<file path="src/rtl/regfile_sb_pkg.sv">
// Shared processor definitions for the scoreboarded register file:
// default widths, the register-index type and the per-register state.
package regfile_sb_pkg;

  localparam int unsigned DEF_DATA_W = 16;
  localparam int unsigned DEF_ADDR_W = 3;

  // Widest register address the processor family uses; narrower files
  // zero-extend their addresses into this index type for comparisons.
  localparam int unsigned MAX_ADDR_W = 8;

  typedef logic [MAX_ADDR_W-1:0] reg_idx_t;

  // Scoreboard state of one architectural register.
  typedef enum logic {
    FREE = 1'b0,
    PEND = 1'b1
  } reg_state_e;

  function automatic logic is_r0(input reg_idx_t idx);
    return idx == '0;
  endfunction

endpackage

</file>
<file path="src/rtl/regfile_sb_if.sv">
// Bus bundle between an issue/writeback stage (master) and the
// scoreboarded register file (slave).
interface regfile_sb_if
  import regfile_sb_pkg::*;
#(
  parameter int unsigned DATA_W = DEF_DATA_W,
  parameter int unsigned ADDR_W = DEF_ADDR_W,
  parameter int unsigned NREAD  = 2
);

  logic                      we;
  logic [ADDR_W-1:0]         waddr;
  logic [DATA_W-1:0]         wdata;
  logic [NREAD*ADDR_W-1:0]   raddr;
  logic [NREAD*DATA_W-1:0]   rdata;
  logic [NREAD-1:0]          rvalid;
  logic                      alloc_en;
  logic [ADDR_W-1:0]         alloc_addr;
  logic                      alloc_ok;
  logic [(2**ADDR_W)-1:0]    pending;

  modport master (
    output we, waddr, wdata, raddr, alloc_en, alloc_addr,
    input  rdata, rvalid, alloc_ok, pending
  );

  modport slave (
    input  we, waddr, wdata, raddr, alloc_en, alloc_addr,
    output rdata, rvalid, alloc_ok, pending
  );

endinterface

</file>
<file path="src/rtl/regfile_sb_read.sv">
// One combinational read port: r0 zero mux, same-cycle write forwarding
// and the valid flag derived from the scoreboard.
module regfile_sb_read
  import regfile_sb_pkg::*;
#(
  parameter int unsigned DATA_W  = DEF_DATA_W,
  parameter int unsigned ADDR_W  = DEF_ADDR_W,
  parameter int unsigned BYPASS  = 1,
  parameter int unsigned ZERO_R0 = 1
) (
  input  logic [ADDR_W-1:0] raddr_i,
  input  logic [DATA_W-1:0] stored_i,
  input  logic              stored_pend_i,
  input  logic              wr_en_i,
  input  logic [ADDR_W-1:0] waddr_i,
  input  logic [DATA_W-1:0] wdata_i,
  output logic [DATA_W-1:0] rdata_o,
  output logic              rvalid_o
);

  // Priority: hardwired zero, then forwarded write data, then stored value.
  // wr_en_i already excludes discarded r0 writes.
  always_comb begin
    rdata_o  = stored_i;
    rvalid_o = ~stored_pend_i;
    if ((ZERO_R0 != 0) && is_r0(reg_idx_t'(raddr_i))) begin
      rdata_o  = '0;
      rvalid_o = 1'b1;
    end else if ((BYPASS != 0) && wr_en_i && (waddr_i == raddr_i)) begin
      rdata_o  = wdata_i;
      rvalid_o = 1'b1;
    end
  end

endmodule

</file>
<file path="src/rtl/regfile_sb.sv">
// Register file with one write port, NREAD combinational read ports and a
// per-register pending scoreboard for multi-cycle operations.
module regfile_sb
  import regfile_sb_pkg::*;
#(
  parameter int unsigned DATA_W  = DEF_DATA_W,
  parameter int unsigned ADDR_W  = DEF_ADDR_W,
  parameter int unsigned NREAD   = 2,
  parameter int unsigned BYPASS  = 1,
  parameter int unsigned ZERO_R0 = 1
) (
  input logic         clk,
  input logic         reset,
  regfile_sb_if.slave bus
);

  localparam int unsigned DEPTH = 2**ADDR_W;

  logic [DATA_W-1:0] mem_q [DEPTH];
  logic [DATA_W-1:0] mem_d [DEPTH];
  reg_state_e        st_q  [DEPTH];
  reg_state_e        st_d  [DEPTH];

  logic [DEPTH-1:0]  pend_vec;
  reg_idx_t          waddr_x;
  reg_idx_t          alloc_x;
  logic              wr_eff;
  logic              alloc_ok;
  logic              alloc_set;

  logic [DATA_W-1:0] rd_w [NREAD];
  logic              rv_w [NREAD];

  assign waddr_x = reg_idx_t'(bus.waddr);
  assign alloc_x = reg_idx_t'(bus.alloc_addr);

  // Write and allocation qualifiers; r0 writes/allocs are accepted but inert.
  always_comb begin
    wr_eff    = bus.we & ~((ZERO_R0 != 0) & is_r0(waddr_x));
    alloc_ok  = bus.alloc_en &
                (~pend_vec[bus.alloc_addr] | (bus.we & (waddr_x == alloc_x)));
    alloc_set = alloc_ok & ~((ZERO_R0 != 0) & is_r0(alloc_x));
  end

  // Next data and scoreboard state; an accepted alloc outranks the write clear.
  always_comb begin
    for (int unsigned i = 0; i < DEPTH; i++) begin
      mem_d[i] = mem_q[i];
      st_d[i]  = st_q[i];
      if (wr_eff && (waddr_x == reg_idx_t'(i))) begin
        mem_d[i] = bus.wdata;
      end
      case (st_q[i])
        FREE: begin
          if (alloc_set && (alloc_x == reg_idx_t'(i))) st_d[i] = PEND;
        end
        PEND: begin
          if (alloc_set && (alloc_x == reg_idx_t'(i))) st_d[i] = PEND;
          else if (wr_eff && (waddr_x == reg_idx_t'(i))) st_d[i] = FREE;
        end
        default: st_d[i] = FREE;
      endcase
    end
  end

  // Data array and scoreboard registers with asynchronous clear.
  always_ff @(posedge clk or posedge reset) begin
    if (reset) begin
      for (int unsigned i = 0; i < DEPTH; i++) begin
        mem_q[i] <= '0;
        st_q[i]  <= FREE;
      end
    end else begin
      for (int unsigned i = 0; i < DEPTH; i++) begin
        mem_q[i] <= mem_d[i];
        st_q[i]  <= st_d[i];
      end
    end
  end

  // Flatten scoreboard states into the pending vector.
  always_comb begin
    pend_vec = '0;
    for (int unsigned i = 0; i < DEPTH; i++) begin
      pend_vec[i] = (st_q[i] == PEND);
    end
  end

  for (genvar k = 0; k < NREAD; k++) begin : g_rd
    logic [ADDR_W-1:0] ra;
    assign ra = bus.raddr[k*ADDR_W +: ADDR_W];

    regfile_sb_read #(
      .DATA_W  (DATA_W),
      .ADDR_W  (ADDR_W),
      .BYPASS  (BYPASS),
      .ZERO_R0 (ZERO_R0)
    ) u_rd (
      .raddr_i       (ra),
      .stored_i      (mem_q[ra]),
      .stored_pend_i (pend_vec[ra]),
      .wr_en_i       (wr_eff),
      .waddr_i       (bus.waddr),
      .wdata_i       (bus.wdata),
      .rdata_o       (rd_w[k]),
      .rvalid_o      (rv_w[k])
    );
  end

  // Pack per-port results onto the bus.
  always_comb begin
    bus.rdata  = '0;
    bus.rvalid = '0;
    for (int unsigned k = 0; k < NREAD; k++) begin
      bus.rdata[k*DATA_W +: DATA_W] = rd_w[k];
      bus.rvalid[k]                 = rv_w[k];
    end
  end

  assign bus.alloc_ok = alloc_ok;
  assign bus.pending  = pend_vec;

endmodule

</file>
<file path="src/flat_wrapper.sv">
// flat-port wrapper written by rule: the top's interface ports become plain ports
module regfile_sb_flat import regfile_sb_pkg::*;
#(
  parameter int unsigned DATA_W  = DEF_DATA_W,
  parameter int unsigned ADDR_W  = DEF_ADDR_W,
  parameter int unsigned NREAD   = 2,
  parameter int unsigned BYPASS  = 1,
  parameter int unsigned ZERO_R0 = 1
)
  (clk, reset, bus_we, bus_waddr, bus_wdata, bus_raddr, bus_alloc_en, bus_alloc_addr, bus_rdata, bus_rvalid, bus_alloc_ok, bus_pending);
  regfile_sb_if #(.DATA_W(DATA_W), .ADDR_W(ADDR_W), .NREAD(NREAD)) bus_i ();
  input logic clk;
  input logic reset;
  input wire logic [$bits(bus_i.we)-1:0] bus_we;
  input wire logic [$bits(bus_i.waddr)-1:0] bus_waddr;
  input wire logic [$bits(bus_i.wdata)-1:0] bus_wdata;
  input wire logic [$bits(bus_i.raddr)-1:0] bus_raddr;
  input wire logic [$bits(bus_i.alloc_en)-1:0] bus_alloc_en;
  input wire logic [$bits(bus_i.alloc_addr)-1:0] bus_alloc_addr;
  output wire logic [$bits(bus_i.rdata)-1:0] bus_rdata;
  output wire logic [$bits(bus_i.rvalid)-1:0] bus_rvalid;
  output wire logic [$bits(bus_i.alloc_ok)-1:0] bus_alloc_ok;
  output wire logic [$bits(bus_i.pending)-1:0] bus_pending;
  assign bus_i.we = bus_we;
  assign bus_i.waddr = bus_waddr;
  assign bus_i.wdata = bus_wdata;
  assign bus_i.raddr = bus_raddr;
  assign bus_i.alloc_en = bus_alloc_en;
  assign bus_i.alloc_addr = bus_alloc_addr;
  assign bus_rdata = bus_i.rdata;
  assign bus_rvalid = bus_i.rvalid;
  assign bus_alloc_ok = bus_i.alloc_ok;
  assign bus_pending = bus_i.pending;
  regfile_sb #(.DATA_W(DATA_W), .ADDR_W(ADDR_W), .NREAD(NREAD), .BYPASS(BYPASS), .ZERO_R0(ZERO_R0)) u_core (.clk(clk), .reset(reset), .bus(bus_i));
endmodule
</file>
<file path="config.mk">
export PLATFORM = ihp-sg13g2
export DESIGN_NAME = regfile_sb_flat
export DESIGN_NICKNAME = d
export VERILOG_FILES = /design/src/rtl/regfile_sb_pkg.sv /design/src/rtl/regfile_sb_if.sv /design/src/rtl/regfile_sb_read.sv /design/src/rtl/regfile_sb.sv /design/src/flat_wrapper.sv
export SDC_FILE = /design/constraint.sdc
export NUM_CORES = 1
export LEC_CHECK = 0
export BUFFER_PORTS_ARGS = -buffer_cell sg13g2_buf_2
export CAP_MARGIN = 20
export CORE_MARGIN = 17
export CORE_UTILIZATION = 60
export CTS_BUF_LIST = sg13g2_buf_8
export CTS_CLUSTER_SIZE = 7
export DETAILED_ROUTE_END_ITERATION = 8
export PLACE_DENSITY = 0.83
export SLEW_MARGIN = 40
export SYNTH_ARGS = -nofsm -noshare
export SYNTH_HDL_FRONTEND = slang
export SYNTH_SLANG_ARGS = --single-unit
</file>
<file path="constraint.sdc">
create_clock -name clk -period 3.7 [get_ports clk]
set_input_delay 0.74 -clock clk [delete_from_list [all_inputs] [get_ports clk]]
set_output_delay 0.74 -clock clk [all_outputs]
set_load 0.005 [all_outputs]
</file>
# Word-level counts from Yosys, hierarchy flattened
# Index checks and enable logic that the tools add are counted.
[word_totals]
reg_bits = 136
input_bits = 32
output_inout_bits = 43
[op_classes]
n_lt_le_gt_ge = 5
n_eq_ne = 17
mux = 52
n_bitwise = 20
reduce_logical = 22
[ops]
columns = ["operator", "n"]
rows = [
  ["$mux W16", 8],
  ["$bmux W16 S3", 2],
  ["$mux W1", 31],
  ["$eq A3 B3 Y1 const B", 8],
  ["$logic_and A1 B1 Y1", 18],
  ["$logic_not A8 Y1", 2],
  ["$pmux W1 S2", 8],
  ["$not A1 Y1", 13],
  ["$eq A3 B2 Y1 const B", 4],
  ["$lt A3 B4 Y1 const B", 3],
  ["$bmux W1 S3", 3],
  ["$eq A3 B3 Y1", 3],
  ["$ge A4 B4 Y1 const B", 2],
  ["$not A3 Y4", 2],
  ["$eq A3 B1 Y1 const B", 2],
  ["$logic_not A3 Y1", 2],
  ["$and A1 B1 Y1", 4],
  ["$or A1 B1 Y1", 1],
]

# Depth between registers and ports, before layout
# Gate-level depths: netlist (run 1).
[depth]
word_depth = 9
depth_mapped = 8
mapped_depth_nobuf = 5

# Cells and area by module
# A second synthesis (run 1) with hierarchy kept.
[hier_totals]
hier_cells = 648
hier_area_um2 = 13852.7
[modules_own_cells]
columns = ["mod", "n_inst", "cells_each", "area_each_um2", "seq_area_each_um2"]
rows = [
  ["regfile_sb", 1, 528, 12201.6, 5829.7],
  ["regfile_sb_read", 2, 60, 825.6, 0.0],
]

# Least setup slack after synthesis (run 1)
# No wires, ideal clock.
[synth_path]
kind = "input port to output port"
startpoint = "input bus_waddr[0]"
endpoint = "output bus_rdata[23]"
t_arrival_ns = 1.586
slack_ns = 1.374
cell_stages = 7
path_cell_list = "buf_8 > nor3_2 > nand2b_2 > nor4_2 > buf_8 > nor3_1 > a21o_1"
[synth_via]
elab_chain_len = 6
[synth_lines]
columns = ["item", "line_no", "source"]
rows = [
  ["from (decl)", "flat_wrapper.sv:15", "input wire logic [$bits(bus_i.waddr)-1:0] bus_waddr;"],
  ["$logic_not A8 Y1", "regfile_sb_pkg.sv:21", "return idx == '0;"],
  ["$not A1 Y1", "regfile_sb.sv:39", "wr_eff = bus.we & ~((ZERO_R0 != 0) & is_r0(waddr_x));"],
  ["$and A1 B1 Y1", "regfile_sb.sv:39", ""],
  ["$logic_and A1 B1 Y1 (*)", "regfile_sb_read.sv:29", "end else if ((BYPASS != 0) && wr_en_i && (waddr_i == raddr_i)) begin"],
  ["$mux W16 (*)", "regfile_sb_read.sv:29", ""],
  ["$mux W16 (*)", "regfile_sb_read.sv:26", "if ((ZERO_R0 != 0) && is_r0(reg_idx_t'(raddr_i))) begin"],
  ["to (decl)", "flat_wrapper.sv:20", "output wire logic [$bits(bus_i.rdata)-1:0] bus_rdata;"],
]
# Every way passes the cells marked *; elsewhere a longest branch is shown, timed or not.

# Worst setup path after layout (run 1)
[layout_path]
startpoint = "input bus_waddr[1]"
endpoint = "output bus_rdata[18]"
# The elaborated chain is that of the path after synthesis.

==> summary.md, run 1 <==
| Metric | Value |
|---|---|
| Area of combinational cells with multiple inputs | between 6000 and 7000 um^2 |
| Num tapcells | 0 |
| Net Count, Synth | 626 |
| Violated checks | max-fanout violations |
| Fraction of the core area covered by cells at the end of the flow | 0.6932 |
| Count of boundary I/O pins | 75 |
| Vertical die dimension | 181.1 um |
| Largest family of logic cells by synthesized area | multiplexers |
| Die area | 32810 um^2 |
| Antenna diode count | 0 |
| Antenna violations before repair | 0 |
| Setup violation total in the final timing report | 0 |
| Global-route wire length before repair | 42440 um |
| Worst Setup End Kind | primary output |
| YS warnings | 1 |
| Status | finished with violations |
| Critical path launch point type | input pin |
| Data arrival time at the worst-slack endpoint | 2.29 ns |
| Actual transition at the worst max-transition pin | approximately 0.77 ns |
| Min-Delay Startpoint | u_core.mem_q[37] |
| Critical path type | input pin to primary output |
| Synthesized cell area | 12990 um^2 |
| Clock transition at path regs | approximately 0.020 ns |
| Root buf cell | buf_8 |
| GRT Total Usage | 0.1126 |
| Number of gates given a new drive strength after cts | 0 |
| First-pass detailed-route iteration total | 5 |
| Initial cell density of the core | 0.6176 |
| CTS HTree Levels | 5 |
| Number of cells on the worst reg-to-reg path | 5 |
| RSZ-0062 raised after global routing | no |
| Area share of xor/xnor cells in the synthesized design | 0.01006 |
| Synth area leaders | dfrbpq_1 (45%), mux2_1 (20%), mux4_1 (10%), buf_8 (2.9%), nor2b_1 (2.0%) |
| Number of fill cells in the layout | 888 |
| Final routed DRC violation total | 0 |
| Path class of the lowest-slack min-delay path | flop to flop |
| Count of clock tree sinks | 119 |
| R2R setup slack | between 2 and 3 ns |
| Clock tree from TritonCTS | done |
| Final period util | 0.8202 |
| Vias in the first global route | ~5700 |
| Fraction of post-synthesis cell area in the top cell type by area | 0.4489 |
| Number of cells in the finished layout apart from fillers | 745 |
| Wire length reported by the detailed router | 27300 um |
| Reg2Reg Launch Point | u_core.bus.pending[4] |
| Most common cell in the netlist | mux2_1 |
| Worst Hold Path EP | u_core.mem_q[37] |
| Highest fanout seen on the critical path | 8 |
| Remaining global-route overflow | 0 |
| Rows | 38 |
| Final HPWL from detailed placement | 19190 um |
| Cts bufs inserted | between 40 and 50 |
| Worst relative slew slack | 0.6933 |
| Endpoints failing hold | 0 |
| R2R Path End | u_core.bus.pending[3] |
| MaxCap Viol Count | 0 |
| Number of I/O port buffers | 73 |
| Multiplexer area fraction after synthesis | 0.3060 |
| Pins over their fanout limit | 1 |
| Vias after detailed routing | 5534 |
| Total core area | roughly 21000 um^2 |
| Leading cell types by count after synthesis | mux2_1 (141), dfrbpq_1 (119), mux4_1 (34) |
| Final layout net count | 770 |
| Detail-routed net length per standard cell | 36.65 um |
| Setup Skew | 0.003699 ns |
| Sequential area share after synthesis | 0.4489 |
| Fraction of the mapped netlist area in compound gates | 0.08000 |
| Flip-flop and latch count after synthesis | 119 |
| Average instance area after synthesis | 21.86 um^2 |
| Largest net degree at the start of global routing | 17 |
| Final-layout setup total negative slack | 0 ns |
| Min-Delay Path Depth | 1 |
| Power density of the placed cells | around 300 nW/um^2 |
| Worst supply voltage drop on vdd | approximately 0.0024 V |
| Synthesized instance count | 594 |
| Total power after layout | 0.004340 W |
| Insertion delay of the later-clocked pin in the worst-skew pair | 0.30 ns |
| Setup bufs post-CTS | 0 |
| Layout Area Growth over Synthesis | 12.24% |
| Placer's final routability congestion estimate | approximately 0.49 |
| Vias per cell | 7.428 |
| Count of distinct cell types in the synthesized netlist | 32 |
| Sequential cell area | 5830 um^2 |
| Count of hold-fix buffers inserted at cts | 0 |
| Main synth FF type | dfrbpq_1 |
| Hold Worst Slack | 0.3270 ns |
| Standby leakage power | roughly 520 nW |
| Highest Clock Rate | 329.5 MHz |
| Share of cells above drive strength 1 | 0.1852 |
| Die Span X | ~180 um |
| Simple-gate area share of the yosys netlist | 0.07880 |
| Critical path data required time | 2.96 ns |
| Max Transition Viols Final | 0 |
| Minimum clock period after layout | 3.035 ns |
| Cell count after placement | about 700 |
| Count of routing violations after the opening detailed-route iteration | 416 |
| Maximum count of clock buffers along a single path | 3 |
| Number of nets with antenna violations after routing | 0 |
| Cell type with the largest total area after synthesis | dfrbpq_1 |
[worst max path at each step]
stage / to / depth (start not counted) / slack [ns] / start
3_5_place_dp: bus_rdata[19] / 10 / 0.70 / bus_waddr[1]
6_report: bus_rdata[18] / 10 / 0.67 / bus_waddr[1]
2_1_floorplan: u_core.bus.pending[1] / 1 / 0.71 / reset
3_3_place_gp: bus_rdata[21] / 10 / 0.73 / bus_waddr[1]
4_1_cts: bus_rdata[19] / 10 / 0.69 / bus_waddr[1]
5_1_grt: bus_rdata[21] / 10 / 0.57 / bus_waddr[1]
[kinds of logic (layout without fill, tap and decap cells)]
logic type | count (synthesis) | in the layout
flip-flops | 119 | 119
other | 1 | 1
AND/OR/NAND/NOR | 112 | 112
multiplexers | 181 | 181
AO/OA/AOI/OAI | 94 | 94
XOR/XNOR | 9 | 9
buffers and inverters | 78 | 229
[worst max-delay path, cell delays in order]
cell and delay, ns:
buf_2 0.08, buf_1 0.14, nor3_2 0.07, nand2b_2 0.13, nor4_2 0.36, buf_1 0.27, buf_1 0.23, nor3_1 0.09
a21o_1 0.12, buf_2 0.08
[layout make-up]
class,instances,share of cell area
Clock buffer,49,0.07929
Clock inverter,9,0.003361
Inverter,4,0.001494
Multi-Input combinational cell,396,0.4231
Sequential cell,119,0.3999
Tie cell,1,0.0004979
Timing Repair Buffer,167,0.09236
[power by group]
| part | switching [W] | internal (W) | total [W] |
|---|---|---|---|
| Clock | 0.000462 | 0.000973 | 0.00144 |
| Combinational | 0.000264 | 0.000389 | 0.000653 |
| Sequential | 0.000159 | 0.00209 | 0.00225 |
[cells in the final DEF (no fill, tap or decap), types with 14 or more instances in the layout]
| cell | count |
|---|---|
| mux2_1 | 141 |
| dfrbpq_1 | 119 |
| buf_1 | 93 |
| buf_2 | 74 |
| buf_8 | 49 |
| mux4_1 | 34 |
| nor2b_1 | 29 |
| nand2_1 | 28 |
| o21ai_1 | 26 |
| a22oi_1 | 18 |
| a221oi_1 | 17 |
| a21o_1 | 17 |
| nor2_1 | 16 |
| a21oi_1 | 16 |
| nor3_1 | 14 |
[flip-flops by register name (all words and copies together), names as in the netlist]
signal and flops:
u_core.mem_q 112, u_core.bus.pending 7
[per-stage QoR]
stage | instance area (um^2) | setup slack, ns
detailed placement | 13370 | 0.6997
floorplan | 12990 | 0.7134
CTS | 14580 | 0.6897
global route | 14580 | 0.5680
finish | 14580 | 0.6651
global placement | 13370 | 0.7286
[metal layers]
metal	part of all wire	track usage	up-vias	routed length [um]
Metal2	0.53	0.2979	2701	14360
Metal5	0.00044	0	-	12
Metal3	0.42	0.1656	218	11530
Metal1	-	-	2611	-
Metal4	0.051	0.003280	4	1391
(Power assumes the default switching activity.)
==> run 2, diff against run 1 <==
--- a/config.mk
+++ b/config.mk
@@ -5,14 +5,15 @@
 export SDC_FILE = /design/constraint.sdc
 export NUM_CORES = 1
 export LEC_CHECK = 0
+export ABC_AREA = 1
 export BUFFER_PORTS_ARGS = -buffer_cell sg13g2_buf_2
 export CAP_MARGIN = 20
 export CORE_MARGIN = 17
-export CORE_UTILIZATION = 60
+export CORE_UTILIZATION = 55
 export CTS_BUF_LIST = sg13g2_buf_8
 export CTS_CLUSTER_SIZE = 7
 export DETAILED_ROUTE_END_ITERATION = 8
-export PLACE_DENSITY = 0.83
+export PLACE_DENSITY = 0.8
 export SLEW_MARGIN = 40
 export SYNTH_ARGS = -nofsm -noshare
 export SYNTH_HDL_FRONTEND = slang
==> constraint.sdc (replaced) <==
create_clock -name clk -period 2.55 [get_ports clk]
set_input_delay 0.51 -clock clk [delete_from_list [all_inputs] [get_ports clk]]
set_output_delay 0.51 -clock clk [all_outputs]
set_load 0.005 [all_outputs]
==> run 2 against run 1 <==
- the run still ends with max-fanout violations unresolved
- flip-flop and latch count stayed put
- cell count is 59% higher
- clock skew is 0.0020 ns lower
- utilization is 6.3 points lower
- non-clock buffer count is 21 higher
- sequential share of layout area is 2.1 points lower
- combinational power is 26% higher
- first-iteration DRC count is 40% higher
- sequential power is 40% higher
- synthesized area is 5.8% higher
- critical path depth is 1 higher
- synthesized cell count is 72% higher
- critical endpoint is now bus_rdata[19]
- largest cell class unchanged
- largest power group unchanged
==> summary.md, run 2 <==
| Metric | Value |
|---|---|
| Status | finished with violations |
| Violated checks | max-fanout violations |
| Worst relative slew slack | 0.8885 (+0.1952) |
| Setup Slack @ Placement | 0.2879 ns (-0.4118 ns) |
| Clock tree from TritonCTS | done |
| Wire length reported by the detailed router | 32010 um (+17%) |
| Count of distinct cell types in the synthesized netlist | 28 (-13%) |
| Insertion delay of the later-clocked pin in the worst-skew pair | 0.30 ns (about the same) |
| Average instance area after synthesis | 13.48 um^2 (-38%) |
| Count of clock tree sinks | 119 (unchanged) |
| Setup Skew | 0.001679 ns (-0.002021 ns) |
| Remaining global-route overflow | 0 (unchanged) |
| Detail-routed net length per standard cell | 27.01 um (-26%) |
| Standby leakage power | 659.1 nW (+26%) |
| Vias per cell | 6.535 (-12%) |
| Antenna violations before repair | 0 (unchanged) |
| Worst Hold Path EP | u_core.mem_q[28] |
| Layout Area Growth over Synthesis | 11.93% |
| Setup violation total in the final timing report | 0 (unchanged) |
| Die area | 36870 um^2 (+12%) |
| Endpoints failing hold | 0 (unchanged) |
| Final layout net count | 1210 (+57%) |
| Max Transition Viols Final | 0 (unchanged) |
| Flip-flop and latch count after synthesis | 119 (unchanged) |
| Global-route wire length before repair | 49650 um (+17%) |
| Critical path launch point type | input pin |
| Clock transition at path regs | 0.02 ns (about the same) |
| Total core area | 24400 um^2 (+16%) |
| Number of fill cells in the layout | 1288 (+45%) |
| Wire length on Metal4 | 2313 um (+66%) |
| Number of I/O port buffers | 73 (unchanged) |
| GRT Total Usage | 0.1168 (+0.004255) |
| Net Count, Synth | 1051 (+68%) |
| Metal2 layer wirelength in the final routing | 15430 um (+7.4%) |
| Rows | 41 (+7.9%) |
| Most common cell after layout, fill and taps aside | o21ai_1 |
| RSZ-0062 raised after global routing | no |
| Minimum clock period after layout | about 2.3 ns |
| Number of cells on the worst reg-to-reg path | 7 (+2) |
| Highest Clock Rate | 437.1 MHz |
| Final period util | 0.8972 |
| Synthesized cell area | 13740 um^2 (+5.8%) |
| Worst supply voltage drop on vdd | 0.01041 V (+330%) |
| First-pass detailed-route iteration total | 5 (unchanged) |
| Sequential area share after synthesis | 0.4245 (-0.02443) |
| Main synth FF type | dfrbpq_1 |
| Die Span X | 192.0 um (+6.0%) |
| R2R Path End | u_core.bus.pending[6] |
| Total power after layout | 0.006077 W (+40%) |
| Sequential cell area | 5830 um^2 (unchanged) |
| Reg2Reg Launch Point | u_core.bus.pending[1] |
| Critical path type | input pin to primary output |
| Share of cells above drive strength 1 | 0.1527 (-0.03249) |
| Actual transition at the worst max-transition pin | 0.2796 ns (-0.4893 ns) |
| Vias in the first global route | 7396 (+29%) |
| Synthesized instance count | 1019 (+72%) |
| YS warnings | 1 (unchanged) |
| Most frequent cells in the layout | o21ai_1 (220), nand2_1 (210), a21oi_1 (130) |
| Setup bufs post-CTS | 0 (unchanged) |
| Path class of the lowest-slack min-delay path | flop to flop |
| PnR worst setup slack | 0.2621 ns (-0.4031 ns) |
| Num tapcells | 0 (unchanged) |
| Min-Delay Startpoint | u_core.mem_q[28] |
| Count of hold-fix buffers inserted at cts | 0 (unchanged) |
| Pins over their fanout limit | 1 (unchanged) |
| Antenna diode count | 0 (unchanged) |
| Leading cell types by count after synthesis | o21ai_1 (220), nand2_1 (210), a21oi_1 (130) |
| Initial cell density of the core | 0.5629 (-0.05469) |
| Number of gates given a new drive strength after cts | 0 (unchanged) |
| Synth area leaders | dfrbpq_1 (42%), o21ai_1 (15%), nand2_1 (11%), a21oi_1 (8.6%), inv_1 (3.9%) |
| Data arrival time at the worst-slack endpoint | 1.78 ns (-0.51 ns) |
| Metal3 layer wire length in the routed design | 14220 um (+23%) |
| Uppermost signal routing layer after detailed routing | Metal5 |
| MaxCap Viol Count | 0 (unchanged) |
| Area of combinational cells with multiple inputs | 6209 um^2 (+0.68%) |
| CTS HTree Levels | 5 (unchanged) |
| Largest net degree at the start of global routing | 17 (unchanged) |
| Most common cell in the netlist | o21ai_1 |
| Final HPWL from detailed placement | 23640 um (+23%) |
| Max FFs per register | 112 (unchanged) |
| Final-layout setup total negative slack | 0 ns (unchanged) |
| Most flops, register | u_core.mem_q |
| Vertical die dimension | 192.0 um (+6.0%) |
| Count of routing violations after the opening detailed-route iteration | 584 (+40%) |
| Fraction of post-synthesis cell area in the top cell type by area | 0.4245 (-0.02443) |
| Critical path data required time | 2.04 ns (-0.92 ns) |
| Worst Setup End Kind | primary output |
| Placer's final routability congestion estimate | 0.5043 (+3.0%) |
| Vias after detailed routing | 7744 (+40%) |
| R2R setup slack | 1.67 ns (-0.98 ns) |
| Min-Delay Path Depth | 2 (+1) |
| Final routed DRC violation total | 0 (unchanged) |
| Count of boundary I/O pins | 75 (unchanged) |
| Cts bufs inserted | 49 (unchanged) |
| Number of nets with antenna violations after routing | 0 (unchanged) |
| Highest fanout seen on the critical path | 8 (unchanged) |
| Root buf cell | buf_8 |
| Cell type with the largest total area after synthesis | dfrbpq_1 |
| Power density of the placed cells | 395.3 nW/um^2 (+33%) |
| Maximum count of clock buffers along a single path | 3 (unchanged) |
==> run 2: metrics by stage <==
| step | hold slack, ns | area (um^2) | util | cells |
|---|---|---|---|---|
| finish | 0.2861 | 15370 | 0.6301 | 1185 |
| global placement | 0.2778 | 14170 | 0.5807 | 1127 |
| CTS | 0.2885 | 15370 | 0.6301 | 1185 |
| global route | 0.3046 | 15370 | 0.6301 | 1185 |
| detailed placement | 0.2809 | 14170 | 0.5807 | 1127 |
| floorplan | 0.2675 | 13740 | - | 1019 |
==> run 2: power breakdown <==
part,switching [W],internal (W)
combinational,0.000506,0.000319
clock,0.000688,0.00141
sequential,0.000177,0.00297
==> run 2: how the worst max path moves through the flow <==
| stage | cells after the start | end | startpoint |
|---|---|---|---|
| 6_report | 11 | bus_rdata[19] | bus_raddr[5] |
| 5_1_grt | 11 | bus_rdata[19] | bus_raddr[3] |
| 4_1_cts | 11 | bus_rdata[19] | bus_raddr[5] |
| 3_5_place_dp | 11 | bus_rdata[19] | bus_raddr[3] |
| 3_3_place_gp | 11 | bus_rdata[19] | bus_raddr[3] |
| 2_1_floorplan | 1 | u_core.bus.pending[1] | reset |
==> run 2: critical path: stages <==
cell and delay [ns]:
buf_2 0.11, inv_2 0.10, buf_1 0.17, buf_1 0.22, a21oi_1 0.11, o21ai_1 0.07
a21oi_1 0.09, nand2b_1 0.11, nand2_1 0.04, nand2_1 0.12, buf_2 0.11
==> run 2: final cells by class <==
class                   count  area share
clock buffers              49     0.07518
repair buffers            188     0.09831
clock inverters             9    0.003187
multi-input cells         712      0.4039
tie cells                   1   0.0004721
flip-flops and latches    119      0.3792
inverters                 107     0.03977
==> run 2: logic make-up (layout without fill, tap and decap cells) <==
kind of cell | after synthesis | in the layout | synth area share
xor gates and xnor gates | 8 | 8 | 0.008455
DFF | 119 | 119 | 0.4245
AOI/OAI and AO/OA | 374 | 374 | 0.2504
and+or+nand+nor | 330 | 330 | 0.1931
other | 1 | 1 | 0.0005284
buffers and inverters | 187 | 353 | 0.1230
==> run 2: routing by layer <==
layer | vias to the layer above | track usage
Metal4 | 6 | 0.004353
Metal1 | 3767 | -
Metal5 | - | 0
Metal2 | 3597 | 0.2864
Metal3 | 374 | 0.1873
==> run 3, diff against run 2 <==
--- a/config.mk
+++ b/config.mk
@@ -9,11 +9,10 @@
 export BUFFER_PORTS_ARGS = -buffer_cell sg13g2_buf_2
 export CAP_MARGIN = 20
 export CORE_MARGIN = 17
-export CORE_UTILIZATION = 55
-export CTS_BUF_LIST = sg13g2_buf_8
+export CORE_UTILIZATION = 54
 export CTS_CLUSTER_SIZE = 7
 export DETAILED_ROUTE_END_ITERATION = 8
-export PLACE_DENSITY = 0.8
+export PLACE_DENSITY = 0.78
 export SLEW_MARGIN = 40
 export SYNTH_ARGS = -nofsm -noshare
 export SYNTH_HDL_FRONTEND = slang
==> run 3 against run 2 <==
- the run still ends with max-fanout violations unresolved
- critical path type unchanged
- wire length fell by 1.1%
- combinational power barely moved
- first-iteration DRC count fell by 1.5%
- utilization rose by 0.87 points
- power rose by 8.4%
- largest cell class unchanged
- flip-flop and latch count did not move
- clock power rose by 24%
- register-to-register slack got worse by 0.03 ns
- worst hold slack got worse by 0.0018 ns
- critical path depth did not move
- non-clock buffer count did not move
==> summary.md, run 3 (synthesis results as in run 2) <==
| Metric | Value |
|---|---|
| Final routed DRC violation total | 0 (unchanged) |
| PnR worst setup slack | 0.3467 ns (+0.08468 ns) |
| Insertion delay of the later-clocked pin in the worst-skew pair | 0.37 ns (+0.07 ns) |
| Clock transition at path regs | 0.02 ns (about the same) |
| Setup bufs post-CTS | 0 (unchanged) |
| Placer's final routability congestion estimate | 0.5104 (+1.2%) |
| Vias after detailed routing | 7697 (-0.61%) |
| Cts bufs inserted | 49 (unchanged) |
| Slowest stage cell on the critical path | buf_1 |
| First-pass detailed-route iteration total | 5 (unchanged) |
| Most frequent cells in the layout | o21ai_1 (220), nand2_1 (210), a21oi_1 (130) |
| Antenna diode count | 0 (unchanged) |
| Count of routing violations after the opening detailed-route iteration | 575 (-1.5%) |
| Highest Clock Rate | 453.9 MHz (+3.8%) |
| Wire length reported by the detailed router | 31650 um (-1.1%) |
| GRT Total Usage | 0.1144 (-0.002418) |
| Root buf cell | buf_8 |
| Largest net degree at the start of global routing | 17 (unchanged) |
| Highest fanout seen on the critical path | 8 (unchanged) |
| Vias in the first global route | 7376 (-0.27%) |
| Endpoints failing hold | 0 (unchanged) |
| Most flops, register | u_core.mem_q |
| Max Transition Viols Final | 0 (unchanged) |
| Count of clock tree sinks | 119 (unchanged) |
| Count of hold-fix buffers inserted at cts | 0 (unchanged) |
| Violated checks | max-fanout violations |
| Final layout net count | 1210 (unchanged) |
| Final period util | 0.8640 (-0.03321) |
| Library cell appearing most often on the critical path | buf_2 |
| Actual transition at the worst max-transition pin | 0.3067 ns (+0.02709 ns) |
| Final-layout setup total negative slack | 0 ns (unchanged) |
| CTS HTree Levels | 5 (unchanged) |
| Worst Setup End Kind | primary output |
| Fraction of the core area covered by cells at the end of the flow | 0.6388 (+0.008732) |
| CP max stage delay | 0.19 ns (-0.03 ns) |
| Reg2Reg Launch Point | u_core.bus.pending[7] |
| Power density of the placed cells | 418.8 nW/um^2 (+5.9%) |
| Die Span X | 193.5 um (+0.76%) |
| Count of boundary I/O pins | 75 (unchanged) |
| Critical path type | input pin to primary output |
| Path class of the lowest-slack min-delay path | flop to flop |
| Remaining global-route overflow | 0 (unchanged) |
| Antenna violations before repair | 0 (unchanged) |
| Critical path buffers and inverters | 5 (unchanged) |
| Max FFs per register | 112 (unchanged) |
| Standby leakage power | 660.0 nW (+0.14%) |
| Setup violation total in the final timing report | 0 (unchanged) |
| Setup Slack @ Placement | 0.3642 ns (+0.07632 ns) |
| Total core area | 24620 um^2 (+0.91%) |
| Data arrival time at the worst-slack endpoint | 1.69 ns (-0.09 ns) |
| Worst supply voltage drop on vdd | 0.01308 V (+26%) |
| Min-Delay Startpoint | u_core.mem_q[67] |
| Largest delay contributor family on the critical path | buffers and inverters |
| Number of nets with antenna violations after routing | 0 (unchanged) |
| Setup Skew | 0.003725 ns (+0.002047 ns) |
| Number of I/O port buffers | 73 (unchanged) |
| Rows | 41 (unchanged) |
| Pins over their fanout limit | 1 (unchanged) |
| Worst relative slew slack | 0.8777 (-0.01080) |
| Num tapcells | 0 (unchanged) |
| Global-route wire length before repair | 49390 um (-0.52%) |
| Critical path launch point type | input pin |
| Maximum count of clock buffers along a single path | 3 (unchanged) |
| Initial cell density of the core | 0.5578 (-0.005102) |
| Die area | 37440 um^2 (+1.5%) |
| Status | finished with violations |
| Number of fill cells in the layout | 1285 (-0.23%) |
| Vertical die dimension | 193.5 um (+0.76%) |
| Detail-routed net length per standard cell | 26.71 um (-1.1%) |
| Critical path data required time | 2.04 ns (about the same) |
| Critical path startpoint | bus_raddr[2] |
| Number of gates given a new drive strength after cts | 0 (unchanged) |
| Layout Area Growth over Synthesis | 14.52% |
| Minimum clock period after layout | 2.203 ns (-0.08468 ns) |
| Most common cell after layout, fill and taps aside | o21ai_1 |
| Final HPWL from detailed placement | 23710 um (+0.28%) |
| RSZ-0062 raised after global routing | no |
| Clock tree from TritonCTS | done |
| Sequence of cells on the critical path | buf_2 > buf_1 > buf_2 > buf_1 > o21ai_1 > a21oi_1 > nor2_1 > a22oi_1 > nand2_1 > nand2_1 > buf_2 |
| Vias per cell | 6.495 (-0.61%) |
| MaxCap Viol Count | 0 (unchanged) |
| Total power after layout | 0.006587 W (+8.4%) |
| Share of cells above drive strength 1 | 0.1511 (-0.001688) |
[run 3: cell type report]
class,instances,area [um^2],area share
multi-input cells,712,6209,0.3947
flip-flops and latches,119,5830,0.3706
tie cells,1,7.258,0.0004614
repair buffers,188,1519,0.09655
inverters,107,611.5,0.03887
clock inverters,9,48.99,0.003115
clock buffers,49,1504,0.09563
[run 3: metal layers]
layer   wire, um  up-vias  GRT usage
Metal4      2579       10   0.008562
Metal5        45        -          0
Metal1         -     3770          -
Metal2     15320     3524     0.2829
Metal3     13710      393     0.1782
[run 3: where the power goes]
part / internal (W) / switching (W)
clock network: 0.00187 / 0.000746
registers: 0.00297 / 0.000177
logic: 0.000320 / 0.000503
[run 3: tightest hold or removal path: cells and delay by family, from the launching register on]
kind,cells,cell delay [ns]
AOI/OAI and AO/OA,1,0.04
DFF,1,0.17
and+or+nand+nor,1,0.04
[run 3: worst paths after layout]
check                                   endpoint  depth (start not counted)  slack (ns)
max                                bus_rdata[12]                         11        0.35
min                             u_core.mem_q[67]                          2        0.28
min reg2reg                     u_core.mem_q[67]                          2        0.28
min in group asynchronous       u_core.mem_q[50]                          2        0.43
max in group asynchronous      u_core.mem_q[108]                          5        1.36
max reg2reg                u_core.bus.pending[4]                          7        1.64
[run 3: per-stage QoR]
stage	cell area (um^2)	cells	hold WS (ns)
final	15730	1185	0.2842
after global routing	15730	1185	0.3016
after CTS	15730	1185	0.2884
after detailed placement	14180	1127	0.2819
after global placement	14180	1127	0.2781
after floorplan	13740	1019	0.2675
